$ cat src/rtl/stc0_egress_word_assembler_pkg.sv
// Shared constants and lane typing for the stc0 egress word assembler.
package stc0_egress_word_assembler_pkg;

  localparam int unsigned STC0_WORD_BYTES     = 4;
  localparam int unsigned DEF_FIFO_DEPTH      = 16;
  localparam int unsigned DEF_FIFO_DEPTH_LOG2 = 4;
  localparam int unsigned DEF_TIMEOUT_CYCLES  = 1023;

  // LANE_0 is the most significant byte of the assembled word.
  typedef enum logic [1:0] {
    LANE_0 = 2'd0,
    LANE_1 = 2'd1,
    LANE_2 = 2'd2,
    LANE_3 = 2'd3
  } lane_e;

  function automatic lane_e next_lane(input lane_e l);
    return lane_e'(l + 2'd1);
  endfunction

endpackage

$ cat src/rtl/stc0_egress_word_assembler_if.sv
// Byte-in / word-out handshake and status bundle of the egress word assembler.
interface stc0_egress_word_assembler_if #(
  parameter int unsigned FIFO_DEPTH_LOG2 = 4
);
  logic [7:0]               ED;
  logic                     EValid;
  logic [31:0]              Word;
  logic                     WordValid;
  logic                     WordReady;
  logic [FIFO_DEPTH_LOG2:0] Level;
  logic                     Overflow;
  logic                     Timeout;
  logic                     ClearStatus;

  modport master (
    output ED, EValid, WordReady, ClearStatus,
    input  Word, WordValid, Level, Overflow, Timeout
  );

  modport slave (
    input  ED, EValid, WordReady, ClearStatus,
    output Word, WordValid, Level, Overflow, Timeout
  );
endinterface

$ cat src/rtl/stc0_egress_word_assembler_fifo.sv
// stc0_sync_fifo: synchronous FIFO with extra-MSB pointers; head is read combinationally
// from registered storage, so a write becomes visible one cycle later.
module stc0_sync_fifo #(
  parameter int unsigned WIDTH      = 32,
  parameter int unsigned DEPTH      = 16,
  parameter int unsigned DEPTH_LOG2 = 4
) (
  input  logic                  clk,
  input  logic                  rst,
  input  logic                  push,
  input  logic [WIDTH-1:0]      push_data,
  input  logic                  pop,
  output logic [WIDTH-1:0]      pop_data,
  output logic [DEPTH_LOG2:0]   level,
  output logic                  full,
  output logic                  empty
);

  logic [WIDTH-1:0]    mem [DEPTH];
  logic [DEPTH_LOG2:0] wr_ptr;
  logic [DEPTH_LOG2:0] rd_ptr;
  logic                do_pop;
  logic                do_push;

  assign empty   = (wr_ptr == rd_ptr);
  assign full    = (wr_ptr[DEPTH_LOG2-1:0] == rd_ptr[DEPTH_LOG2-1:0]) &&
                   (wr_ptr[DEPTH_LOG2] != rd_ptr[DEPTH_LOG2]);
  assign do_pop  = pop && !empty;
  // When full, a same-cycle pop frees the slot the write lands in.
  assign do_push = push && (!full || do_pop);

  always_ff @(posedge clk) begin
    if (do_push) begin
      mem[wr_ptr[DEPTH_LOG2-1:0]] <= push_data;
    end
  end

  always_ff @(posedge clk) begin
    if (rst) begin
      wr_ptr <= '0;
      rd_ptr <= '0;
    end else begin
      if (do_push) wr_ptr <= wr_ptr + 1'b1;
      if (do_pop)  rd_ptr <= rd_ptr + 1'b1;
    end
  end

  assign pop_data = empty ? '0 : mem[rd_ptr[DEPTH_LOG2-1:0]];
  assign level    = wr_ptr - rd_ptr;

endmodule

$ cat src/rtl/stc0_egress_word_assembler.sv
// Packs the stc0 egress byte stream MSB-first into 32-bit words and buffers them.
// Optional partial-word timeout is built when STC0_EGRESS_TIMEOUT_EN is defined.
module stc0_egress_word_assembler
  import stc0_egress_word_assembler_pkg::*;
#(
  parameter int unsigned FIFO_DEPTH      = DEF_FIFO_DEPTH,
  parameter int unsigned FIFO_DEPTH_LOG2 = DEF_FIFO_DEPTH_LOG2,
  parameter int unsigned TIMEOUT_CYCLES  = DEF_TIMEOUT_CYCLES
) (
  input logic                          Clk,
  input logic                          ARst,
  stc0_egress_word_assembler_if.slave  bus
);

  localparam int unsigned WORD_W = STC0_WORD_BYTES * 8;

  lane_e             idx;
  logic [23:0]       shreg;
  logic [WORD_W-1:0] word_in;
  logic              byte_last;
  logic              pop;
  logic              push_ok;
  logic              drop;
  logic              fifo_full;
  logic              fifo_empty;
  logic              timeout_fire;
  logic              overflow_q;

  assign byte_last = bus.EValid && (idx == LANE_3);
  assign word_in   = {shreg, bus.ED};
  assign pop       = !fifo_empty && bus.WordReady;
  assign push_ok   = byte_last && (!fifo_full || pop);
  assign drop      = byte_last && fifo_full && !pop;

  // Lane index wraps even on a dropped word so alignment is never lost.
  always_ff @(posedge Clk) begin
    if (ARst) begin
      idx   <= LANE_0;
      shreg <= '0;
    end else if (timeout_fire) begin
      idx   <= LANE_0;
    end else if (bus.EValid) begin
      idx   <= next_lane(idx);
      shreg <= {shreg[15:0], bus.ED};
    end
  end

  always_ff @(posedge Clk) begin
    if (ARst) begin
      overflow_q <= 1'b0;
    end else begin
      overflow_q <= drop | (overflow_q & ~bus.ClearStatus);
    end
  end

`ifdef STC0_EGRESS_TIMEOUT_EN
  localparam int unsigned TO_W = $clog2(TIMEOUT_CYCLES + 1);

  logic [TO_W-1:0] idle_cnt;
  logic            timeout_q;

  assign timeout_fire = (idx != LANE_0) && !bus.EValid &&
                        (idle_cnt == TO_W'(TIMEOUT_CYCLES - 1));

  always_ff @(posedge Clk) begin
    if (ARst) begin
      idle_cnt  <= '0;
      timeout_q <= 1'b0;
    end else begin
      if (bus.EValid || (idx == LANE_0) || timeout_fire) begin
        idle_cnt <= '0;
      end else begin
        idle_cnt <= idle_cnt + TO_W'(1);
      end
      timeout_q <= timeout_fire | (timeout_q & ~bus.ClearStatus);
    end
  end

  assign bus.Timeout = timeout_q;
`else
  assign timeout_fire = 1'b0;
  assign bus.Timeout  = 1'b0;
`endif

  stc0_sync_fifo #(
    .WIDTH      (WORD_W),
    .DEPTH      (FIFO_DEPTH),
    .DEPTH_LOG2 (FIFO_DEPTH_LOG2)
  ) u_fifo (
    .clk       (Clk),
    .rst       (ARst),
    .push      (push_ok),
    .push_data (word_in),
    .pop       (pop),
    .pop_data  (bus.Word),
    .level     (bus.Level),
    .full      (fifo_full),
    .empty     (fifo_empty)
  );

  assign bus.WordValid = !fifo_empty;
  assign bus.Overflow  = overflow_q;

endmodule
$ cat src/flat_wrapper.sv
// flat-port wrapper written by rule: the top's interface ports become plain ports
module stc0_egress_word_assembler_flat import stc0_egress_word_assembler_pkg::*;
#(
  parameter int unsigned FIFO_DEPTH      = DEF_FIFO_DEPTH,
  parameter int unsigned FIFO_DEPTH_LOG2 = DEF_FIFO_DEPTH_LOG2,
  parameter int unsigned TIMEOUT_CYCLES  = DEF_TIMEOUT_CYCLES
)
  (Clk, ARst, bus_ED, bus_EValid, bus_WordReady, bus_ClearStatus, bus_Word, bus_WordValid, bus_Level, bus_Overflow, bus_Timeout);
  stc0_egress_word_assembler_if #(.FIFO_DEPTH_LOG2(FIFO_DEPTH_LOG2)) bus_i ();
  input logic Clk;
  input logic ARst;
  input wire logic [$bits(bus_i.ED)-1:0] bus_ED;
  input wire logic [$bits(bus_i.EValid)-1:0] bus_EValid;
  input wire logic [$bits(bus_i.WordReady)-1:0] bus_WordReady;
  input wire logic [$bits(bus_i.ClearStatus)-1:0] bus_ClearStatus;
  output wire logic [$bits(bus_i.Word)-1:0] bus_Word;
  output wire logic [$bits(bus_i.WordValid)-1:0] bus_WordValid;
  output wire logic [$bits(bus_i.Level)-1:0] bus_Level;
  output wire logic [$bits(bus_i.Overflow)-1:0] bus_Overflow;
  output wire logic [$bits(bus_i.Timeout)-1:0] bus_Timeout;
  assign bus_i.ED = bus_ED;
  assign bus_i.EValid = bus_EValid;
  assign bus_i.WordReady = bus_WordReady;
  assign bus_i.ClearStatus = bus_ClearStatus;
  assign bus_Word = bus_i.Word;
  assign bus_WordValid = bus_i.WordValid;
  assign bus_Level = bus_i.Level;
  assign bus_Overflow = bus_i.Overflow;
  assign bus_Timeout = bus_i.Timeout;
  stc0_egress_word_assembler #(.FIFO_DEPTH(FIFO_DEPTH), .FIFO_DEPTH_LOG2(FIFO_DEPTH_LOG2), .TIMEOUT_CYCLES(TIMEOUT_CYCLES)) u_core (.Clk(Clk), .ARst(ARst), .bus(bus_i));
endmodule
$ cat config.mk
export PLATFORM = ihp-sg13g2
export DESIGN_NAME = stc0_egress_word_assembler_flat
export DESIGN_NICKNAME = d
export VERILOG_FILES = /design/src/rtl/stc0_egress_word_assembler_pkg.sv /design/src/rtl/stc0_egress_word_assembler_if.sv /design/src/rtl/stc0_egress_word_assembler_fifo.sv /design/src/rtl/stc0_egress_word_assembler.sv /design/src/flat_wrapper.sv
export SDC_FILE = /design/constraint.sdc
export NUM_CORES = 1
export LEC_CHECK = 0
export BUFFER_PORTS_ARGS = -buffer_cell sg13g2_buf_2
export CAP_MARGIN = 20
export CORE_MARGIN = 20
export CORE_UTILIZATION = 65
export CTS_CLUSTER_SIZE = 6
export DETAILED_ROUTE_END_ITERATION = 6
export HOLD_SLACK_MARGIN = 0.1
export PLACE_DENSITY = 0.95
export SLEW_MARGIN = 15
export SYNTH_ARGS = -nofsm -noshare
export SYNTH_HDL_FRONTEND = slang
export SYNTH_SLANG_ARGS = --single-unit
$ cat constraint.sdc
create_clock -name Clk -period 4.3 [get_ports Clk]
set_clock_uncertainty 0.1 [all_clocks]
set_input_delay 0.86 -clock Clk [delete_from_list [all_inputs] [get_ports Clk]]
set_output_delay 0.86 -clock Clk [all_outputs]
set_load 0.05 [all_outputs]
==> summary.md, run 1 <==
| Metric | Value |
|---|---|
| Post-synthesis simple-gate area fraction | 0.02107 |
| CP Max Fanout | 8 |
| Initial core utilization | 0.6636 |
| Final HPWL DP | 62100 um |
| Post-CTS sizing | 0 |
| Core outline area | 71380 sq um |
| Filler instances | 2170 |
| Cells after Synth | 1673 |
| Largest net degree at the start of global routing | 17 |
| Setup bufs post-CTS | 0 |
| I/O pins | 53 |
| Vias per cell | 7.014 |
| Synthesis Warnings | 1 |
| Largest area contributor in the netlist | dfrbpq_1 |
| Max-cap violation count | 0 |
| Synth Cell Area | 47360 sq um |
| Seq/Total Area, Yosys | 0.5720 |
| Worst vdd ir | 2.145 mV |
| Max-fanout violation count | 1 |
| Pwr Total | 0.01286 W |
| ANT cells | 0 |
| Global route total overflow | 0 |
| Critical path class | flop to output pin |
| Status | finished, violations left |
| First-pass GRT wire length | 144500 um |
| Number of tapcells | 0 |
| Startpoint Class | flop |
| Fraction of layout instances using a drive strength above 1 | 0.07503 |
| WL final | 97870 um |
| Pins Over Slew Limit | 0 |
| Number of antenna violations at the first check in global routing | 0 |
| Vias | 16.83k |
| Compound-Gate Fraction of Synth Area | 0.03002 |
| Setup-failing EPs final | 0 |
| Unrepaired setup endpoints after global routing | false |
| Relative slew margins | 0.7240 |
| Top cell by count, worst path | buf_1 |
| Final #Nets | 2409 |
| Worst Max-Slew Pin Slew | 0.6920 ns |
| CP cell instances | xor2_1 -> nor4_2 -> and2_1 -> buf_1 -> buf_1 -> buf_1 -> a21oi_1 -> buf_2 |
| Max Clk Rate | 287.6 MHz |
| Leakage | 1508 nW |
| Synth top area cells | dfrbpq_1 (57%), mux2_1 (20%), mux4_1 (10%) |
| Metal4 Resource Use GR | 0.009197 |
| Max incr delay on CP | 0.32 ns |
| CTS H-tree depth | 4 |
| Synthesized area per cell | 28.31 sq um |
| Tot GR Track Use | 0.1306 |
| Clock Sink Count | 553 |
| Initial drt markers | 1340 |
| Gpl congestion | 0.4945 |
| CTS max path bufs | 3 |
| Antenna Violating Nets Remaining | 0 |
| Area share of the largest cell type after synthesis | 0.5720 |
| Largest family of logic cells by synthesized area | multiplexers |
| Crit share post-route | 0.8087 |
| Root Driver | buf_8 |
| Mux contribution to synthesized area | 0.2996 |
| Metal2 Use GR | 0.3527 |
| Fin. Hold Viols | 0 |
| Die W | 309.9 um |
| Vias in the first global route | 17.18k |
| Clock buffer count from CTS | 110 |
| Slowest stage cell, crit path | nor4_2 |
| Minimum clock period | 3.478 ns |
| CP Capture Type | output pin |
| DIE HEIGHT | 309.9 um |
| Post-detailed-route DRC marker count | 0 |
| FP Rows | 70 |
| Clock-pin slew on the worst setup and hold paths | 0.02 ns |
| Worst Path Required | 3.34 ns |
| Worst skew pair latency | 0.42 ns |
| Synth cell types | 32 |
| Worst min path class | flop to flop |
| PortBufs | 51 |
| Dominant synthesized flop cell | dfrbpq_1 |
| Routed length per instance | 40.80 um |
| Violated checks | max-fanout violations |
| CP Data Arrival Time | 2.52 ns |
| DR pass1 iterations | 5 |
| Total die area | 96060 sq um |
| Area grow syn2layout | 16.34% |
| GR peak layer | Metal2 |
| Setup TNS | 0 ns |
| CTS tree | done |
| Metal3 usage | 0.1799 |
| Seq cells post-synth | 553 |
| Power Density | 233.4 nW/um^2 |
| Post-synthesis xor/xnor area fraction | 0.004597 |
| Post-CTS Hold Buffers | 0 |
## where the power goes
| group | switching, W | internal [W] | total, W |
|---|---|---|---|
| registers | 0.0000285 | 0.00704 | 0.00707 |
| clock network | 0.00174 | 0.00379 | 0.00553 |
| logic | 0.000174 | 0.0000812 | 0.000255 |
## sequential cells by signal (all words and copies together) (netlist names), named ones only
| register | cells |
|---|---|
| u_core.shreg | 24 |
| u_core.idx | 2 |
| u_core.u_fifo.rd_ptr | 5 |
| u_core.u_fifo.wr_ptr | 5 |
| u_core.bus.Overflow | 1 |
| u_core.u_fifo.mem | 512 |
## layout by cell type, fill, tap and decap left out, drive strengths merged, types with 18 or more instances in the layout
cell type  count
buf          376
mux4         128
nor2          18
nand2b        28
dfrbpq       553
mux2         513
a22oi         64
a21oi         68
nand2         33
tiehi        553
## per-layer routing
layer	wire length [um]	vias up	part of all wire
Metal1	-	7614	-
Metal2	53480	8334	0.55
Metal3	37460	867	0.38
Metal4	6881	12	0.070
Metal5	46	-	0.00047
## final timing paths
check | slack (ns) | startpoint | endpoint | depth (start not counted)
setup / recovery | 0.82 | u_core.u_fifo.wr_ptr[0] | bus_Word[21] | 8
hold / removal | 0.20 | u_core.bus.Overflow | u_core.bus.Overflow | 2
setup reg to reg | 1.78 | u_core.u_fifo.rd_ptr[2] | u_core.u_fifo.mem[6][8] | 9
hold reg to reg | 0.20 | u_core.bus.Overflow | u_core.bus.Overflow | 2
## cells by family after synthesis
| kind of cell | count (synthesis) |
|---|---|
| mux | 641 |
| flops | 553 |
| buf+inv | 210 |
| compound gates | 141 |
| simple gates | 111 |
| xor+xnor | 15 |
| other cells | 2 |
## per-stage QoR
stage / hold slack [ns] / utilization / instances / area (sq um) / setup WS [ns]
after global routing: 0.2229 / 0.7720 / 2399 / 55100 / 0.6481
after global placement: 0.1923 / 0.7003 / 2284 / 49980 / 1.372
final: 0.1989 / 0.7720 / 2399 / 55100 / 0.8225
after detailed placement: 0.1953 / 0.7003 / 2284 / 49980 / 1.328
after floorplan: 0.1985 / - / 2225 / 51370 / 1.691
after CTS: 0.2016 / 0.7720 / 2399 / 55100 / 0.8095
## Yosys cell counts (2+ instances only)
cell type / instances
a21o_1: 2
a21oi_1: 66
a21oi_2: 2
a221oi_1: 2
a22oi_1: 64
and2_1: 5
and3_1: 8
and4_2: 2
buf_1: 82
buf_16: 22
buf_2: 25
buf_4: 21
buf_8: 54
dfrbpq_1: 553
inv_1: 6
mux2_1: 511
mux2_2: 2
mux4_1: 128
nand2_1: 33
nand2b_1: 28
nand3_1: 4
nand4_1: 3
nor2_1: 15
nor2_2: 3
nor2b_1: 6
o21ai_1: 5
or3_1: 3
xnor2_1: 8
xor2_1: 7
## worst max-delay path: cells and delay by family (launching register included)
family,cells,cell delay (ns)
AO/OA/AOI/OAI,1,0.10
XOR/XNOR,1,0.16
buffers and inverters,4,0.94
flip-flops,1,0.28
AND/OR/NAND/NOR,2,0.61
## area by class of cell
type,count,area [sq um],share of cell area
timing repair buffer,263,2010,0.03648
multi-input combinational,908,16830,0.3054
inverter,6,32.66,0.0005927
clock inverter,2,16.33,0.0002963
tie,554,4021,0.07297
sequential,553,27090,0.4916
clock buffer,113,5104,0.09262
Power figures use the tool's default switching activity.
==> run 2: changes to the inputs <==
CORE_UTILIZATION = 61   (was 65)
PLACE_DENSITY = 0.91   (was 0.95)
clock period = 3.3 ns   (was 4.3 ns; I/O delays follow)
==> run 2 against run 1 <==
- the flow still finishes with violations (max-fanout violations)
- power up 30%
- setup slack got worse by 0.43 ns
- sequential cell count unchanged
- global-route usage fell by 1.5 points
- utilization fell by 5.3 points
- cell area up 0.18%
- die area up 5.7%
- critical path depth shrank 1
- final cell count rose by 0.21%
- non-clock buffer count up 5
==> summary.md, run 2 (same netlist as run 1, synthesis figures left out) <==
| Metric | Value |
|---|---|
| Status | finished, violations left |
| Violated checks | max-fanout violations |
| Filler instances | 2790 (+29%) |
| Commonest cells after routing, fill and taps aside | dfrbpq_1 (553), tiehi (553), mux2_1 (511), buf_1 (203), mux4_1 (128) |
| Final HPWL DP | 59900 um (-3.5%) |
| Largest net degree at the start of global routing | 17 (unchanged) |
| Setup bufs post-CTS | 0 (unchanged) |
| CP Data Arrival Time | 2.15 ns (-0.37 ns) |
| Power Density | 302.7 nW/um^2 (+30%) |
| Area grow syn2layout | 16.55% |
| Critical path class | flop to output pin |
| Largest register FFs | 512 (unchanged) |
| Number of antenna violations at the first check in global routing | 0 (unchanged) |
| Switching share of power | 0.1475 (-0.003703) |
| Initial drt markers | 1201 (-10%) |
| Max Clk Rate | 343.4 MHz |
| First-pass GRT wire length | 135500 um (-6.2%) |
| P_sw | 0.002465 W (+27%) |
| Initial core utilization | 0.6166 (-0.04702) |
| Int Power | 0.01424 W (+31%) |
| Clock buffer count from CTS | 110 (unchanged) |
| DIE HEIGHT | 318.7 um (+2.8%) |
| Post-CTS sizing | 0 (unchanged) |
| Tot GR Track Use | 0.1156 (-0.01501) |
| Reg power frac | 0.551 (about the same) |
| Global route total overflow | 0 (unchanged) |
| DP Area | 50060 sq um (+0.16%) |
| CTS tree | done |
| Clock Sink Count | 553 (unchanged) |
| Minimum clock period | 2.912 ns |
| Number of tapcells | 0 (unchanged) |
| Slowest stage cell, crit path | nor4_2 |
| DR pass1 iterations | 5 (unchanged) |
| Vias in the first global route | 16.78k (-2.3%) |
| CP cell instances | xor2_1 -> nor4_2 -> and2_1 -> buf_2 -> buf_1 -> a21oi_1 -> buf_2 |
| WL final | 91350 um (-6.7%) |
| FP Rows | 73 (+4.3%) |
| Final #Nets | 2414 (+0.21%) |
| Unrepaired setup endpoints after global routing | false |
| Hold_sp | u_core.bus.Overflow |
| Post-detailed-route DRC marker count | 0 (unchanged) |
| Worst skew pair latency | 0.34 ns (-0.08 ns) |
| Root Driver | buf_16 |
| Vias | 15.94k (-5.2%) |
| Max-cap violation count | 0 (unchanged) |
| Worst min path class | flop to flop |
| Vias per cell | 6.632 (-5.4%) |
| CP Capture Type | output pin |
| Max-fanout violation count | 1 (unchanged) |
| Startpoint Class | flop |
| Worst Path Required | 2.54 ns (-0.80 ns) |
| Leakage | 1800 nW (+19%) |
| Die W | 318.7 um (+2.8%) |
| Relative slew margins | 0.6670 (-0.05705) |
| ANT cells | 0 (unchanged) |
| Clock power share | 0.430 (about the same) |
| Routed length per instance | 38.00 um (-6.9%) |
| Fin. Hold Viols | 0 (unchanged) |
| Core outline area | 76820 sq um (+7.6%) |
| Final Cell Area | 55200 sq um (+0.18%) |
| Worst setup startpoint | u_core.u_fifo.wr_ptr[0] |
| Top cell by count, worst path | buf_2 |
| Worst Max-Slew Pin Slew | 0.8351 ns (+0.1430 ns) |
| Pins Over Slew Limit | 0 (unchanged) |
| CP Max Fanout | 8 (unchanged) |
| Part of the power in combinational logic | 0.019 (about the same) |
| CTS max path bufs | 3 (unchanged) |
| R2r startpoint | u_core.u_fifo.rd_ptr[2] |
| PortBufs | 51 (unchanged) |
| Max incr delay on CP | 0.34 ns (+0.02 ns) |
| Crit share post-route | 0.8825 |
| Total die area | 101500 sq um (+5.7%) |
| Setup-failing EPs final | 0 (unchanged) |
| Clock-pin slew on the worst setup and hold paths | 0.02 ns (about the same) |
| I/O pins | 53 (unchanged) |
| Worst vdd ir | 3.817 mV (+78%) |
| Fraction of layout instances using a drive strength above 1 | 0.07862 (+0.003588) |
| Setup TNS | 0 ns (unchanged) |
| CTS H-tree depth | 4 (unchanged) |
| Antenna Violating Nets Remaining | 0 (unchanged) |
| Post-CTS Hold Buffers | 0 (unchanged) |
| Gpl congestion | 0.4848 (-2.0%) |
run 2: cell count changes in the layout (fill, tap and decap cells not counted):
cell / previous run / this run
buf_16: 112 / 113
buf_4: 0 / 2
buf_1: 207 / 203
buf_2: 56 / 62
run 2: power by group through the flow:
stage	Combinational (W)	Clock, W	Sequential (W)
global placement	0.000275	0	0.00927
CTS	0.000288	0.00718	0.00921
global route	0.000344	0.00743	0.00921
detailed placement	0.000283	0	0.00927
finish	0.000315	0.00719	0.00921
floorplan	0.000253	0	0.00926
run 2: layout make-up:
cell class,count,area [sq um],share of cell area
multi-input cells,908,16830,0.3048
tie cells,554,4021,0.07283
clock inverters,2,16.33,0.0002958
inverters,6,32.66,0.0005916
flip-flops and latches,553,27090,0.4907
repair buffers,268,2088,0.03783
clock buffers,113,5126,0.09285
run 2: worst paths after layout:
check / end / slack [ns] / cells past startpoint
worst min-delay path: u_core.bus.Overflow / 0.21 / 2
worst min register to register: u_core.bus.Overflow / 0.21 / 2
worst max register to register: u_core.u_fifo.mem[6][18] / 1.00 / 7
worst max-delay path: bus_Word[2] / 0.39 / 7
run 2: critical path: cells and delay by family (launching register included):
family	cells	cell delay (ns)
simple gates	2	0.67
flops	1	0.27
xor+xnor	1	0.15
buf+inv	3	0.62
compound gates	1	0.11
run 2: metrics by stage:
step                      setup slack, ns  std cells  total power (W)  hold WS (ns)  utilization
final                              0.3876       2404          0.01671        0.2074       0.7186
after global routing               0.2453       2404          0.01698        0.2226       0.7186
after CTS                          0.3580       2404          0.01667        0.2102       0.7186
after detailed placement           0.6860       2289         0.009556        0.2030       0.6517
after global placement             0.7143       2289         0.009546        0.1958       0.6517
after floorplan                    0.8911       2225         0.009509        0.1985            -
run 2: metal layers:
| metal | part of all wire | wire (um) | track usage | vias to the layer above |
|---|---|---|---|---|
| Metal1 | - | - | - | 7621 |
| Metal2 | 0.55 | 50460 | 0.3020 | 7764 |
| Metal3 | 0.40 | 36370 | 0.1670 | 548 |
| Metal4 | 0.048 | 4428 | 0.008543 | 11 |
| Metal5 | 0.0010 | 93 | 0 | - |
